[src/rtl/activation_pipeline.sv]
// -----------------------------------------------------------------------------
// activation_pipeline
//
// Applies a per-beat activation to a packed vector of LANES independent signed
// lanes. There are two register stages with valid/ready handshaking: S1 captures
// the beat, and S2 holds the computed result. A saturating counter tallies the
// negative input elements of every accepted beat.
//
// Ports
//   clk        : single rising-edge clock
//   rst        : synchronous active-high reset
//   in_valid   : input beat valid
//   in_ready   : a beat is accepted when in_valid && in_ready
//   in_data    : LANES x WIDTH packed input, lane i at [i*WIDTH +: WIDTH]
//   in_mode    : 00 pass, 01 ReLU, 10 leaky (x >>> LEAK_SHIFT), 11 clamped ReLU
//   clip_val   : signed upper bound for mode 11 (a negative value means 0)
//   out_valid  : output beat valid
//   out_ready  : downstream accepts the beat
//   out_data   : LANES x WIDTH packed results, same lane layout as in_data
//   clr_stats  : synchronous clear of neg_count
//   neg_count  : saturating count of negative input elements
// -----------------------------------------------------------------------------
module activation_pipeline #(
  parameter int WIDTH      = 16,
  parameter int LANES      = 4,
  parameter int LEAK_SHIFT = 3,
  parameter int CNT_W      = 16
) (
  input  logic                   clk,
  input  logic                   rst,
  input  logic                   in_valid,
  output logic                   in_ready,
  input  logic [LANES*WIDTH-1:0] in_data,
  input  logic [1:0]             in_mode,
  input  logic [WIDTH-1:0]       clip_val,
  output logic                   out_valid,
  input  logic                   out_ready,
  output logic [LANES*WIDTH-1:0] out_data,
  input  logic                   clr_stats,
  output logic [CNT_W-1:0]       neg_count
);

  typedef enum logic [1:0] {
    MODE_PASS  = 2'b00,
    MODE_RELU  = 2'b01,
    MODE_LEAKY = 2'b10,
    MODE_CLAMP = 2'b11
  } mode_e;

  // Width of the per-beat negative-lane count, and of the saturation sum.
  // The sum is one bit wider than either operand so that overflow is visible.
  localparam int NW = $clog2(LANES + 1);
  localparam int SW = ((CNT_W > NW) ? CNT_W : NW) + 1;

  // Activation of one lane. The comparisons operate on signed values.
  function automatic logic [WIDTH-1:0] act_lane(
    input logic [WIDTH-1:0] x,
    input mode_e            mode,
    input logic [WIDTH-1:0] clip
  );
    logic signed [WIDTH-1:0] xs;
    logic signed [WIDTH-1:0] relu;
    logic signed [WIDTH-1:0] cap;
    xs   = signed'(x);
    relu = x[WIDTH-1] ? '0 : xs;
    cap  = clip[WIDTH-1] ? '0 : signed'(clip);
    case (mode)
      MODE_PASS:  act_lane = x;
      MODE_RELU:  act_lane = relu;
      MODE_LEAKY: act_lane = x[WIDTH-1] ? (xs >>> LEAK_SHIFT) : xs;
      MODE_CLAMP: act_lane = (relu > cap) ? cap : relu;
      default:    act_lane = x;
    endcase
  endfunction

  // Stage registers
  logic                   r_v1;
  logic [LANES*WIDTH-1:0] r_d1;
  mode_e                  r_m1;
  logic [WIDTH-1:0]       r_c1;
  logic                   r_v2;
  logic [LANES*WIDTH-1:0] r_d2;
  logic [CNT_W-1:0]       r_neg_count;

  // Handshake wires
  logic w_rdy2;
  logic w_rdy1;
  logic w_acc;

  // Datapath and statistics wires
  logic [LANES*WIDTH-1:0] w_result;
  logic [NW-1:0]          w_neg_lanes;
  logic [CNT_W-1:0]       w_cnt_base;
  logic [SW-1:0]          w_sum;
  logic [CNT_W-1:0]       w_cnt_sat;

  // Ready propagates backward: a stage can take new data if it is empty or
  // its contents leave this cycle. This collapses bubbles.
  assign w_rdy2   = !r_v2 || out_ready;
  assign w_rdy1   = !r_v1 || w_rdy2;
  // While in reset the pipeline is treated as empty, but nothing is accepted.
  assign in_ready = rst || w_rdy1;
  assign w_acc    = in_valid && w_rdy1 && !rst;

  // NOTE: always_comb outputs get a default before the loop so that no path
  // leaves them unassigned, which would otherwise infer latches.
  always_comb begin
    w_result = '0;
    for (int i = 0; i < LANES; i++) begin
      w_result[i*WIDTH +: WIDTH] = act_lane(r_d1[i*WIDTH +: WIDTH], r_m1, r_c1);
    end
  end

  // Count the sign bits of the incoming beat. A same-cycle clear drops the
  // old total, so the register then loads only this beat's count.
  always_comb begin
    w_neg_lanes = '0;
    for (int i = 0; i < LANES; i++) begin
      w_neg_lanes = w_neg_lanes + NW'(in_data[i*WIDTH + WIDTH - 1]);
    end
    w_cnt_base = clr_stats ? '0 : r_neg_count;
    w_sum      = SW'(w_cnt_base) + SW'(w_neg_lanes);
    w_cnt_sat  = (|w_sum[SW-1:CNT_W]) ? '1 : w_sum[CNT_W-1:0];
  end

  // NOTE: sequential state uses non-blocking assignments so that every
  // register samples the pre-edge values of the others.
  always_ff @(posedge clk) begin
    if (rst) begin
      r_v1 <= 1'b0;
    end else if (w_rdy1) begin
      r_v1 <= in_valid;
    end
  end

  // NOTE: the S1 payload carries no reset because r_v1 qualifies it; only
  // the control bits and the visible outputs need a known reset state.
  always_ff @(posedge clk) begin
    if (w_acc) begin
      r_d1 <= in_data;
      r_m1 <= mode_e'(in_mode);
      r_c1 <= clip_val;
    end
  end

  always_ff @(posedge clk) begin
    if (rst) begin
      r_v2 <= 1'b0;
      r_d2 <= '0;
    end else if (w_rdy2) begin
      r_v2 <= r_v1;
      if (r_v1) begin
        r_d2 <= w_result;
      end
    end
  end

  always_ff @(posedge clk) begin
    if (rst) begin
      r_neg_count <= '0;
    end else if (w_acc) begin
      r_neg_count <= w_cnt_sat;
    end else if (clr_stats) begin
      r_neg_count <= '0;
    end
  end

  assign out_valid = r_v2;
  assign out_data  = r_d2;
  assign neg_count = r_neg_count;

endmodule

[config.mk]
export PLATFORM = ihp-sg13g2
export DESIGN_NAME = activation_pipeline
export DESIGN_NICKNAME = d
export VERILOG_FILES = /design/src/rtl/activation_pipeline.sv
export SDC_FILE = /design/constraint.sdc
export NUM_CORES = 1
export LEC_CHECK = 0
export BUFFER_PORTS_ARGS = -buffer_cell sg13g2_buf_2
export CAP_MARGIN = 30
export CORE_MARGIN = 24
export CORE_UTILIZATION = 65
export CTS_BUF_LIST = sg13g2_buf_2 sg13g2_buf_4 sg13g2_buf_8
export CTS_CLUSTER_SIZE = 8
export DETAILED_ROUTE_END_ITERATION = 10
export GPL_ROUTABILITY_DRIVEN = 0
export PLACE_DENSITY = 0.91
export SLEW_MARGIN = 5
export SYNTH_ARGS = -nofsm -noshare
export SYNTH_HDL_FRONTEND = slang
export SYNTH_SLANG_ARGS = --single-unit
[constraint.sdc]
create_clock -name clk -period 3.3 [get_ports clk]
set_input_delay 0.66 -clock clk [delete_from_list [all_inputs] [get_ports clk]]
set_output_delay 0.66 -clock clk [all_outputs]
set_load 0.03 [all_outputs]
# Word-level counts from Yosys, hierarchy flattened
# Index checks and enable logic that the tools add are counted.
# op_classes
n_addsub,4
order_cmp,4
eq_ne,3
muxes,20
reduce_logical,10
# op_table
operator,count
$pmux 16 s4,4
$mux 16,10
$mux 15,6
$gt 16x16->1,3
$add 16x3->17,1
$gt 15x15->1,1
$eq 2x2->1 const B,2
$add 2x1->3,1
$add 3x1->3,1
$logic_not 1->1,3
$logic_or 1x1->1,3
$add 1x1->2,1
$eq 2x1->1 const B,1
$logic_and 1x1->1,2
$logic_not 2->1,1
$reduce_and 2->1,1
# word_totals
regBits,164
input_bits,87
out_inout_bits,82
wordCells,48

# Longest topological paths before layout
# Gate-level depths: netlist of run 1.
# logic_depth
ltp_word,6
mapped_depth,12
ltp_nobuf,8

# Worst setup path after synthesis of run 1
# OpenSTA, ideal clock, no wires.
# synth_path
path_kind,input to output
startpoint,in rst
endpoint,out in_ready
arrival_time_ns,1.293
required_time_ns,2.640
path_slack_ns,1.347
path_stages,4
n_path_buf,2
path_cell_list,buf_1 inv_1 buf_1 nand2b_1
# synth_via
elab_chain_cells,1
# synth_lines
element,line_no,rtl
from (decl),30,"input logic rst,"
$logic_or 1x1->1,102,assign in_ready = rst || w_rdy1;
to (decl),32,"output logic in_ready,"
# No other way between the ends.

# Final worst setup path of run 1
# layout_path
startpoint,reg r_c1[15]
endpoint,"reg r_d2[1], in the netlist out_data[1]"
# layout_via
elab_chain_cells,4
# layout_lines
element,line_no,rtl
from (decl),80,logic [WIDTH-1:0] r_c1;
from (signal assigned),142,r_c1 <= clip_val;
$mux 15 *,66,cap = clip[WIDTH-1] ? '0 : signed'(clip);
$gt 16x16->1,71,MODE_CLAMP: act_lane = (relu > cap) ? cap : relu;
$mux 16 *,71,
$pmux 16 s4 *,67,case (mode)
to (signal assigned),153,r_d2 <= w_result;
to (decl),82,logic [LANES*WIDTH-1:0] r_d2;
# Mark *: on every way between the ends. The rest lies on a longest branch, timed or not.
# A chain may end at the register's enable or synchronous reset.

==> results.json, run 1 <==
{
  "grtUsageTotal_pct": 13.8,
  "dieWidth_um": 224,
  "holdCritPathClass": "reg2reg",
  "cts.repair.resized": 0,
  "fin_cells": 1715,
  "cts_tree": "built",
  "status": "complete, but fails checks",
  "vdd_drop_max_v": 0.00360,
  "ys_seq_area_share_pct": 40.1,
  "yosysTopAreaCell": "dfrbpq_1",
  "post-cts-setup-buffers": 0,
  "n_fill_cell": 1267,
  "dr.pass1.iters": 5,
  "fin_setup_tns_ns": 0,
  "pin_count": 169,
  "critPathMaxStageDelay_ns": 0.42,
  "cp_slowest_cell": "a221oi_1",
  "yosysWarningCount": 1,
  "overflow": 0,
  "fin_util_pct": 78.7,
  "setup_viol": 0,
  "maxCapViolations": 0,
  "wl_per_cell_um": 31.3,
  "finalHoldViolCount": 0,
  "finish.net_count": 1800,
  "yosysTopAreaCellShare_pct": 40.1,
  "crit_top_cell": "buf_1",
  "rows": 45,
  "fin_ws_ns": 0.760,
  "cts_buffers": 49,
  "die_y_um": 224,
  "crit_chain": "buf_2 > buf_1 > buf_1 > buf_1 > a22oi_1 > a21oi_1 > or4_1 > o21ai_1 > a221oi_1 > buf_1 > mux2_1 > a21oi_1",
  "synth_common_cells": "178 x o21ai_1, 164 x dfrbpq_1, 117 x a21oi_1, 116 x buf_1, 111 x nand2_1",
  "clock_sinks": 164,
  "p_leak_nw": 545,
  "hold_buffers": 0,
  "cp.arrival_ns": 2.72,
  "drv_fanout": 1,
  "synthFlopType": "dfrbpq_1",
  "grt_first_pass_wirelength_um": 80800,
  "port_buffers": 168,
  "synth-seq-cells": 164,
  "drive_above_1_share_pct": 14.1,
  "clock_path_buffers": 3,
  "synth.avg_cell_area_um2": 14.7,
  "dpl.hpwl_um": 41700,
  "antennaDiodeCount": 0,
  "taps": 0,
  "grt_max_degree": 17,
  "dr.first_iter.drc_count": 1286,
  "start_util_pct": 67.2,
  "rsz0062_at_grt": "no",
  "fmaxAchievable_mhz": 394,
  "drt-total-wl_um": 53600,
  "dp_slack_ns": 0.857,
  "fin_crit_sh_pct": 77.0,
  "crit_type": "reg2reg",
  "post-place-cells": 1662,
  "cp-start-kind": "flop",
  "critPathRequiredTime_ns": 3.48,
  "dieArea_mm2": 0.0500,
  "synthCells": 1362,
  "slew_violations": 0,
  "clk_latency_ns": 0.31,
  "vias": 11834,
  "grt_pass1_vias": 11296,
  "period_needed_ns": 2.54,
  "drc": 0,
  "viasPerCell": 6.90,
  "htreeDepth": 5,
  "syn2layout_area_growth_pct": 17.1,
  "timing.critical_path.to_type": "flop",
  "relSlewSlack_pct": 74.4,
  "yosysUniqueCellTypes": 38,
  "tightest_slew_ns": 0.642,
  "coreArea_mm2": 0.0298,
  "synthTopCellsByArea": "dfrbpq_1 40%, o21ai_1 8.1%, mux2_1 7.7%",
  "skew_ns": 0.00941,
  "power_density_mw_per_mm2": 268,
  "violations": "max-fanout violations",
  "placed_area_mm2": 0.0223,
  "clk_pin_slew_ns": 0.03,
  "antenna_found_initial": 0,
  "synth_most_common_cell": "o21ai_1",
  "cts_root_buf": "buf_8",
  "ant_nets": 0,
  "path_max_fanout": 8,
  "syn_area_mm2": 0.0200,
  "stdcell_area_mm2": 0.0235
}
==> state kept, by name, indices dropped and copies added (netlist names) <==
name,flops
neg_count,16
out_data,64
out_valid,1
r_c1,16
r_d1,64
r_m1,2
r_v1,1
==> layout make-up <==
cell class,instances,area [um2],share of cell area (%)
Multi-Input combinational cell,967,10200,43.5
Sequential cell,164,8030,34.2
Timing Repair Buffer,296,2460,10.5
Tie cell,164,1190,5.07
Clock buffer,49,1160,4.93
Inverter,71,401,1.71
Clock inverter,4,21.8,0.0928
==> routing by layer <==
metal   up-vias  routed length, um  track usage, %
Metal1     5508                  -               -
Metal2     5357              24200            34.0
Metal3      930              23100            21.4
Metal4       39               6090            1.20
Metal5        -                205          0.0206
==> final timing paths <==
path / start / to / slack, ns / cells after the start
worst max-delay path: r_c1[15] / out_data[1] / 0.76 / 12
worst min-delay path: neg_count[15] / neg_count[15] / 0.30 / 2
worst max register to register: r_c1[15] / out_data[1] / 0.76 / 12
worst min register to register: neg_count[15] / neg_count[15] / 0.30 / 2
==> cell usage in the layout (no fill, tap or decap), drive strengths merged <==
master / synthesis / routed
or4: 6 / 6
nand3: 31 / 31
a221oi: 77 / 77
a21oi: 117 / 117
nor3: 37 / 37
and4: 12 / 12
dfrbpq: 164 / 164
buf: 159 / 345
a22oi: 50 / 50
or3: 4 / 4
and2: 10 / 10
xnor2: 12 / 12
tiehi: 1 / 164
mux2: 85 / 85
nand2: 111 / 111
nor2b: 35 / 35
nand2b: 66 / 66
nor4: 11 / 11
a21o: 28 / 28
or2: 15 / 15
xor2: 3 / 3
nor2: 54 / 54
o21ai: 178 / 178
nand3b: 9 / 9
and3: 6 / 6
nand4: 10 / 10
inv: 71 / 75
==> cell families after synthesis <==
kind of cell	after synthesis	synth area share [%]
DFF	164	40.1
and+or+nand+nor	417	18.7
muxes	85	7.70
AOI/OAI and AO/OA	450	23.4
xor gates and xnor gates	15	1.09
buffers and inverters	230	8.94
other	1	0.0362
==> power breakdown <==
part | total, mW | internal, mW | switching [mW]
sequential | 3.17 | 2.95 | 0.221
clock | 1.70 | 1.09 | 0.607
combinational | 1.43 | 0.575 | 0.852
==> worst max-delay path, delay by kind of cell, from the launching register on <==
family	cells	cell delay, ns
buffers and inverters	5	0.97
AND/OR/NAND/NOR	1	0.14
flip-flops	1	0.22
AO/OA/AOI/OAI	5	0.87
multiplexers	1	0.22
==> through the flow <==
stage,power (mW),hold slack (ns)
2_1_floorplan,4.17,0.291
3_3_place_gp,4.50,0.292
3_5_place_dp,4.54,0.293
4_1_cts,6.23,0.301
5_1_grt,6.49,0.316
6_report,6.29,0.301
Note: power is estimated with default switching activity, not from simulation.
==> run 2: changes to the inputs <==
ABC_AREA = 1   (was default)
CORE_UTILIZATION = 54   (was 65)
PLACE_DENSITY = 0.81   (was 0.91)
clock period = 2.2 ns   (was 3.3 ns; I/O delays follow)
==> run 2 against run 1 <==
Against the previous run: clock skew shrank 0.0017 ns; hold slack better by 0.010 ns; critical endpoint is now out_data[25]; global-route usage fell by 2.4 points; sequential share of layout area grew 0.85 points; the run still ends with max-fanout violations unresolved; core utilization down 11 points.
==> results.json, run 2 <==
{
  "rows": 48,
  "cts_root_buf": "buf_8",
  "rsz0062_at_grt": "no",
  "maxCapViolations": 0,
  "path_max_fanout": 8,
  "wl_metal2_um": 22900,
  "grt_pass1_vias": 10788,
  "yosysTopAreaCellShare_pct": 42.5,
  "power_density_mw_per_mm2": 396,
  "port_buffers": 168,
  "yosysUniqueCellTypes": 36,
  "n_fill_cell": 1799,
  "synth_most_common_cell": "a21oi_1",
  "crit_buf_inv": 4,
  "dr.pass1.iters": 4,
  "post-place-cells": 1806,
  "dieArea_mm2": 0.0552,
  "wl_per_cell_um": 25.7,
  "ant_nets": 0,
  "htreeDepth": 5,
  "crit_family": "simple AND/OR/NAND/NOR gates",
  "synthTopCellsByArea": "dfrbpq_1 43%, a21oi_1 9.6%, o21ai_1 8.1%",
  "synth-seq-cells": 164,
  "final_cell_mix": "200 x a21oi_1, 191 x nor2_1, 177 x buf_2",
  "synthCells": 1436,
  "multiInputGateArea_mm2": 0.00902,
  "layout.area.seq_mm2": 0.00804,
  "stdcell_area_mm2": 0.0229,
  "die_y_um": 235,
  "pin_count": 169,
  "slew_violations": 0,
  "reg2regPathDepth": 16,
  "yosysWarningCount": 1,
  "vias": 10994,
  "placed_area_mm2": 0.0217,
  "p_leak_nw": 800,
  "synth.avg_cell_area_um2": 13.2,
  "drive_above_1_share_pct": 15.0,
  "vdd_drop_max_v": 0.00677,
  "fmaxAchievable_mhz": 486,
  "cts_tree": "built",
  "yosysTopAreaCell": "dfrbpq_1",
  "drt-total-wl_um": 47900,
  "crit_chain": "inv_8 > buf_1 > nand2_2 > buf_1 > a22oi_1 > nand3_1 > nor4_2 > nand3_1 > nand2_1 > nand2_2 > nand2_2 > nand2_2 > buf_4 > nand2_2 > nand3_1 > a21oi_1",
  "drc": 0,
  "fin_cells": 1860,
  "cp-start-kind": "flop",
  "hold_buffers": 0,
  "fin_crit_sh_pct": 93.5,
  "dr.first_iter.drc_count": 707,
  "ys_seq_area_share_pct": 42.5,
  "period_needed_ns": 2.06,
  "finalHoldViolCount": 0,
  "syn_area_mm2": 0.0189,
  "holdCritPathClass": "in2reg",
  "clk_latency_ns": 0.31,
  "dieWidth_um": 235,
  "setup_viol": 0,
  "taps": 0,
  "drv_fanout": 1,
  "violations": "max-fanout violations",
  "clock_path_buffers": 3,
  "clock_sinks": 164,
  "status": "complete, but fails checks",
  "synth_common_cells": "200 x a21oi_1, 191 x nor2_1, 169 x o21ai_1, 164 x dfrbpq_1, 164 x nand2_1",
  "synthFlopType": "dfrbpq_1",
  "syn2layout_area_growth_pct": 21.2,
  "grtUsageTotal_pct": 11.3,
  "viasPerCell": 5.91,
  "tightest_slew_ns": 0.493,
  "fin_setup_tns_ns": 0,
  "crit_top_cell": "nand2_2",
  "cts_buffers": 49,
  "coreArea_mm2": 0.0339,
  "hold_depth": 3,
  "clk_pin_slew_ns": 0.03,
  "final_common_cell": "a21oi_1",
  "crit_cells": 16,
  "relSlewSlack_pct": 80.3,
  "dpl.hpwl_um": 39000,
  "total_power_mw": 9.06,
  "antennaDiodeCount": 0,
  "metal3WireLength_um": 21800,
  "start_util_pct": 55.8,
  "cp.arrival_ns": 2.24,
  "grt_first_pass_wirelength_um": 72500,
  "cp_slowest_cell": "dfrbpq_2",
  "timing.critical_path.to_type": "flop",
  "grt_max_degree": 17,
  "finish.net_count": 1945,
  "overflow": 0,
  "critPathMaxStageDelay_ns": 0.24,
  "antenna_found_initial": 0,
  "skew_ns": 0.00775,
  "crit_type": "reg2reg",
  "critPathRequiredTime_ns": 2.39,
  "wl_metal4_um": 3010
}
## run 2: changes by cell type in the layout (fill, tap and decap cells not counted), moves of 50 or more
| cell | delta |
|---|---|
| a21oi_1 | +83 |
| a221oi_1 | -62 |
| inv_1 | +83 |
| mux2_1 | -71 |
| nand2_1 | +50 |
| nand2b_1 | -50 |
| nand3_1 | +105 |
| nor2_1 | +137 |
## run 2: cells by family (layout without fill, tap and decap cells)
group	count (synthesis)	after routing	synth area share (%)
buffers and inverters	256	517	9.75
other	1	164	0.0384
xor gates and xnor gates	11	11	0.845
and+or+nand+nor	582	582	25.2
muxes	14	14	1.34
AOI/OAI and AO/OA	408	408	20.3
DFF	164	164	42.5
## run 2: area by class of cell
cell class                      instances  share of cell area [%]
Clock buffer                           49                    5.05
Clock inverter                          4                  0.0951
Inverter                              158                    3.93
Multi-Input combinational cell       1015                    39.4
Sequential cell                       164                    35.1
Tie cell                              164                    5.20
Timing Repair Buffer                  306                    11.2
## run 2: worst paths after layout
| check | start | endpoint | slack (ns) |
|---|---|---|---|
| max reg2reg | r_c1[15] | out_data[25] | 0.14 |
| min reg2reg | out_data[47] | out_data[47] | 0.31 |
| min | in_data[3] | r_d1[3] | 0.31 |
| max | r_c1[15] | out_data[25] | 0.14 |
## run 2: repair_timing
| item | CTS | global route |
|---|---|---|
| setup buffers | 0 | 1 |
| resized for setup | 0 | 4 |
| endpoints found under the hold margin | 0 | 0 |
| setup endpoints to repair | 0 | 23 |
## run 2: power breakdown
part,internal [mW],total [mW],switching [mW]
combinational,0.657,2.06,1.40
clock,1.63,2.55,0.912
sequential,4.34,4.45,0.112
## run 2: stage by stage
step                      setup slack, ns  hold slack, ns  utilization, %
after floorplan                     0.526           0.280               -
after global placement              0.163           0.300            64.0
after detailed placement            0.128           0.303            64.0
after CTS                           0.117           0.287            67.5
after global routing               0.0110           0.284            67.6
final                               0.143           0.311            67.6
## run 2: routing by layer
layer,vias to the layer above,share of wire [%],global-route usage [%]
Metal4,18,6.3,0.341
Metal1,5603,-,-
Metal5,-,0.31,0.0315
Metal3,469,46,18.6
Metal2,4904,48,27.3
## run 2: worst register-to-register path, stage by stage (launching register included)
cell	delay, ns
dfrbpq_2	0.24
inv_8	0.05
buf_1	0.14
nand2_2	0.09
buf_1	0.14
a22oi_1	0.16
nand3_1	0.18
nor4_2	0.15
nand3_1	0.10
nand2_1	0.06
nand2_2	0.05
nand2_2	0.08
nand2_2	0.15
buf_4	0.15
nand2_2	0.04
nand3_1	0.09
a21oi_1	0.07
==> run 3: changes to the inputs <==
PLACE_DENSITY = 0.79   (was 0.81)
RECOVER_POWER = 100   (was default)
==> run 3 against run 2 <==
Against the previous run: the run still ends with max-fanout violations unresolved; non-clock buffer count down 1; combinational power shrank 2%; clock-buffer cell count is the same; largest power group unchanged; sequential power about the same; sequential cell count unchanged.
==> results.json, run 3 (synthesis results as in run 2) <==
{
  "status": "complete, but fails checks",
  "violations": "max-fanout violations",
  "grt_max_degree": 17,
  "dieArea_mm2": 0.0552,
  "overflow": 0,
  "dr.pass1.iters": 5,
  "cp-start-kind": "flop",
  "htreeDepth": 5,
  "path_max_fanout": 8,
  "period_needed_ns": 2.04,
  "critPathRequiredTime_ns": 2.38,
  "holdPathEnd": "r_d1[2]",
  "die_y_um": 235,
  "clock_path_buffers": 3,
  "finalHoldViolCount": 0,
  "p_leak_nw": 797,
  "reg2regPathDepth": 13,
  "drc": 0,
  "tightest_slew_ns": 0.383,
  "multiInputGateArea_mm2": 0.00901,
  "antenna_found_initial": 0,
  "hold_depth": 3,
  "critPathLaunch": "r_d1[31]",
  "total_power_mw": 9.02,
  "finish.net_count": 1944,
  "rrSetupSlack_ns": 0.16,
  "slew_violations": 0,
  "crit_family": "simple AND/OR/NAND/NOR gates",
  "grt_first_pass_wirelength_um": 72600,
  "drive_above_1_share_pct": 10.1,
  "final_cell_mix": "211 x buf_1, 200 x a21oi_1, 192 x nor2_1",
  "skew_ns": 0.00888,
  "syn2layout_area_growth_pct": 20.3,
  "cts_root_buf": "buf_8",
  "final_common_cell": "buf_1",
  "stdcell_area_mm2": 0.0227,
  "critPathMaxStageDelay_ns": 0.27,
  "fmaxAchievable_mhz": 491,
  "coreArea_mm2": 0.0339,
  "post-place-cells": 1806,
  "ant_nets": 0,
  "dr.first_iter.drc_count": 866,
  "rsz0062_at_grt": "no",
  "drv_fanout": 1,
  "cts_buffers": 49,
  "crit_buf_inv": 4,
  "n_fill_cell": 1842,
  "maxCapViolations": 0,
  "fin_util_pct": 67.1,
  "post-cts-setup-buffers": 0,
  "grtUsageTotal_pct": 11.3,
  "cts_tree": "built",
  "pin_count": 169,
  "taps": 0,
  "holdCritPathClass": "in2reg",
  "fin_crit_sh_pct": 92.6,
  "wl_per_cell_um": 25.5,
  "timing.critical_path.to_type": "flop",
  "fin_setup_tns_ns": 0,
  "cp.arrival_ns": 2.22,
  "layout.area.seq_mm2": 0.00803,
  "crit_chain": "inv_2 > buf_1 > nand2_1 > nand2_1 > nand2_1 > nand2b_1 > nor4_1 > nand4_1 > buf_1 > buf_1 > nand3_1 > nand3_1 > a21oi_1",
  "rr_endpoint": "out_data[22]",
  "hold_path_startpoint": "in_data[2]",
  "dpl.hpwl_um": 38700,
  "hold_ws_ns": 0.307,
  "dp_slack_ns": 0.0822,
  "dieWidth_um": 235,
  "relSlewSlack_pct": 84.7,
  "grt_pass1_vias": 10953,
  "viasPerCell": 5.88,
  "rows": 48,
  "setup_viol": 0,
  "antennaDiodeCount": 0,
  "vias": 10932,
  "fin_cells": 1859,
  "crit_type": "reg2reg",
  "fin_ws_ns": 0.162,
  "power_density_mw_per_mm2": 397,
  "clk_latency_ns": 0.31,
  "port_buffers": 168,
  "start_util_pct": 55.8,
  "placed_area_mm2": 0.0217,
  "clock_sinks": 164,
  "vdd_drop_max_v": 0.0143,
  "r2r-start": "r_d1[31]",
  "cp_slowest_cell": "dfrbpq_1",
  "clk_pin_slew_ns": 0.03,
  "drt-total-wl_um": 47300
}
-- run 3: cell count changes in the layout (fill, tap and decap cells not counted), sizes merged --
| cell | change |
|---|---|
| buf | -1 |
-- run 3: power breakdown --
group          total, mW  switching (mW)  internal (mW)
clock               2.56           0.921           1.63
combinational       2.01            1.38          0.630
sequential          4.46           0.115           4.34
total               9.02            2.41           6.61
-- run 3: worst reg2reg max path: stages, from the launching register on --
cell	delay [ns]
dfrbpq_1	0.27
inv_2	0.13
buf_1	0.16
nand2_1	0.18
nand2_1	0.08
nand2_1	0.08
nand2b_1	0.11
nor4_1	0.17
nand4_1	0.13
buf_1	0.16
buf_1	0.17
nand3_1	0.08
nand3_1	0.12
a21oi_1	0.08
-- run 3: layout make-up --
type,count,share of cell area [%]
Inverter,158,3.94
Clock inverter,4,0.0958
Tie cell,164,5.24
Multi-Input combinational cell,1015,39.6
Sequential cell,164,35.4
Timing Repair Buffer,305,10.6
Clock buffer,49,5.09
-- run 3: worst max-delay path by stage --
stage / end / depth (start not counted)
finish: out_data[22] / 13
global route: out_data[8] / 16
CTS: out_data[50] / 13
detailed placement: neg_count[12] / 11
global placement: neg_count[9] / 11
floorplan: neg_count[13] / 14
-- run 3: repair_timing --
action,4_1_cts,5_1_grt
resized for setup,0,3
hold buffers,0,0
hold endpoints to repair,0,0
endpoints found under the setup margin,0,41
-- run 3: metal layers --
| layer | vias up | GRT usage [%] | wire length [um] |
|---|---|---|---|
| Metal5 | - | 0 | 42 |
| Metal4 | 7 | 0.285 | 3350 |
| Metal3 | 510 | 18.8 | 21700 |
| Metal2 | 4815 | 27.1 | 22300 |
| Metal1 | 5600 | - | - |
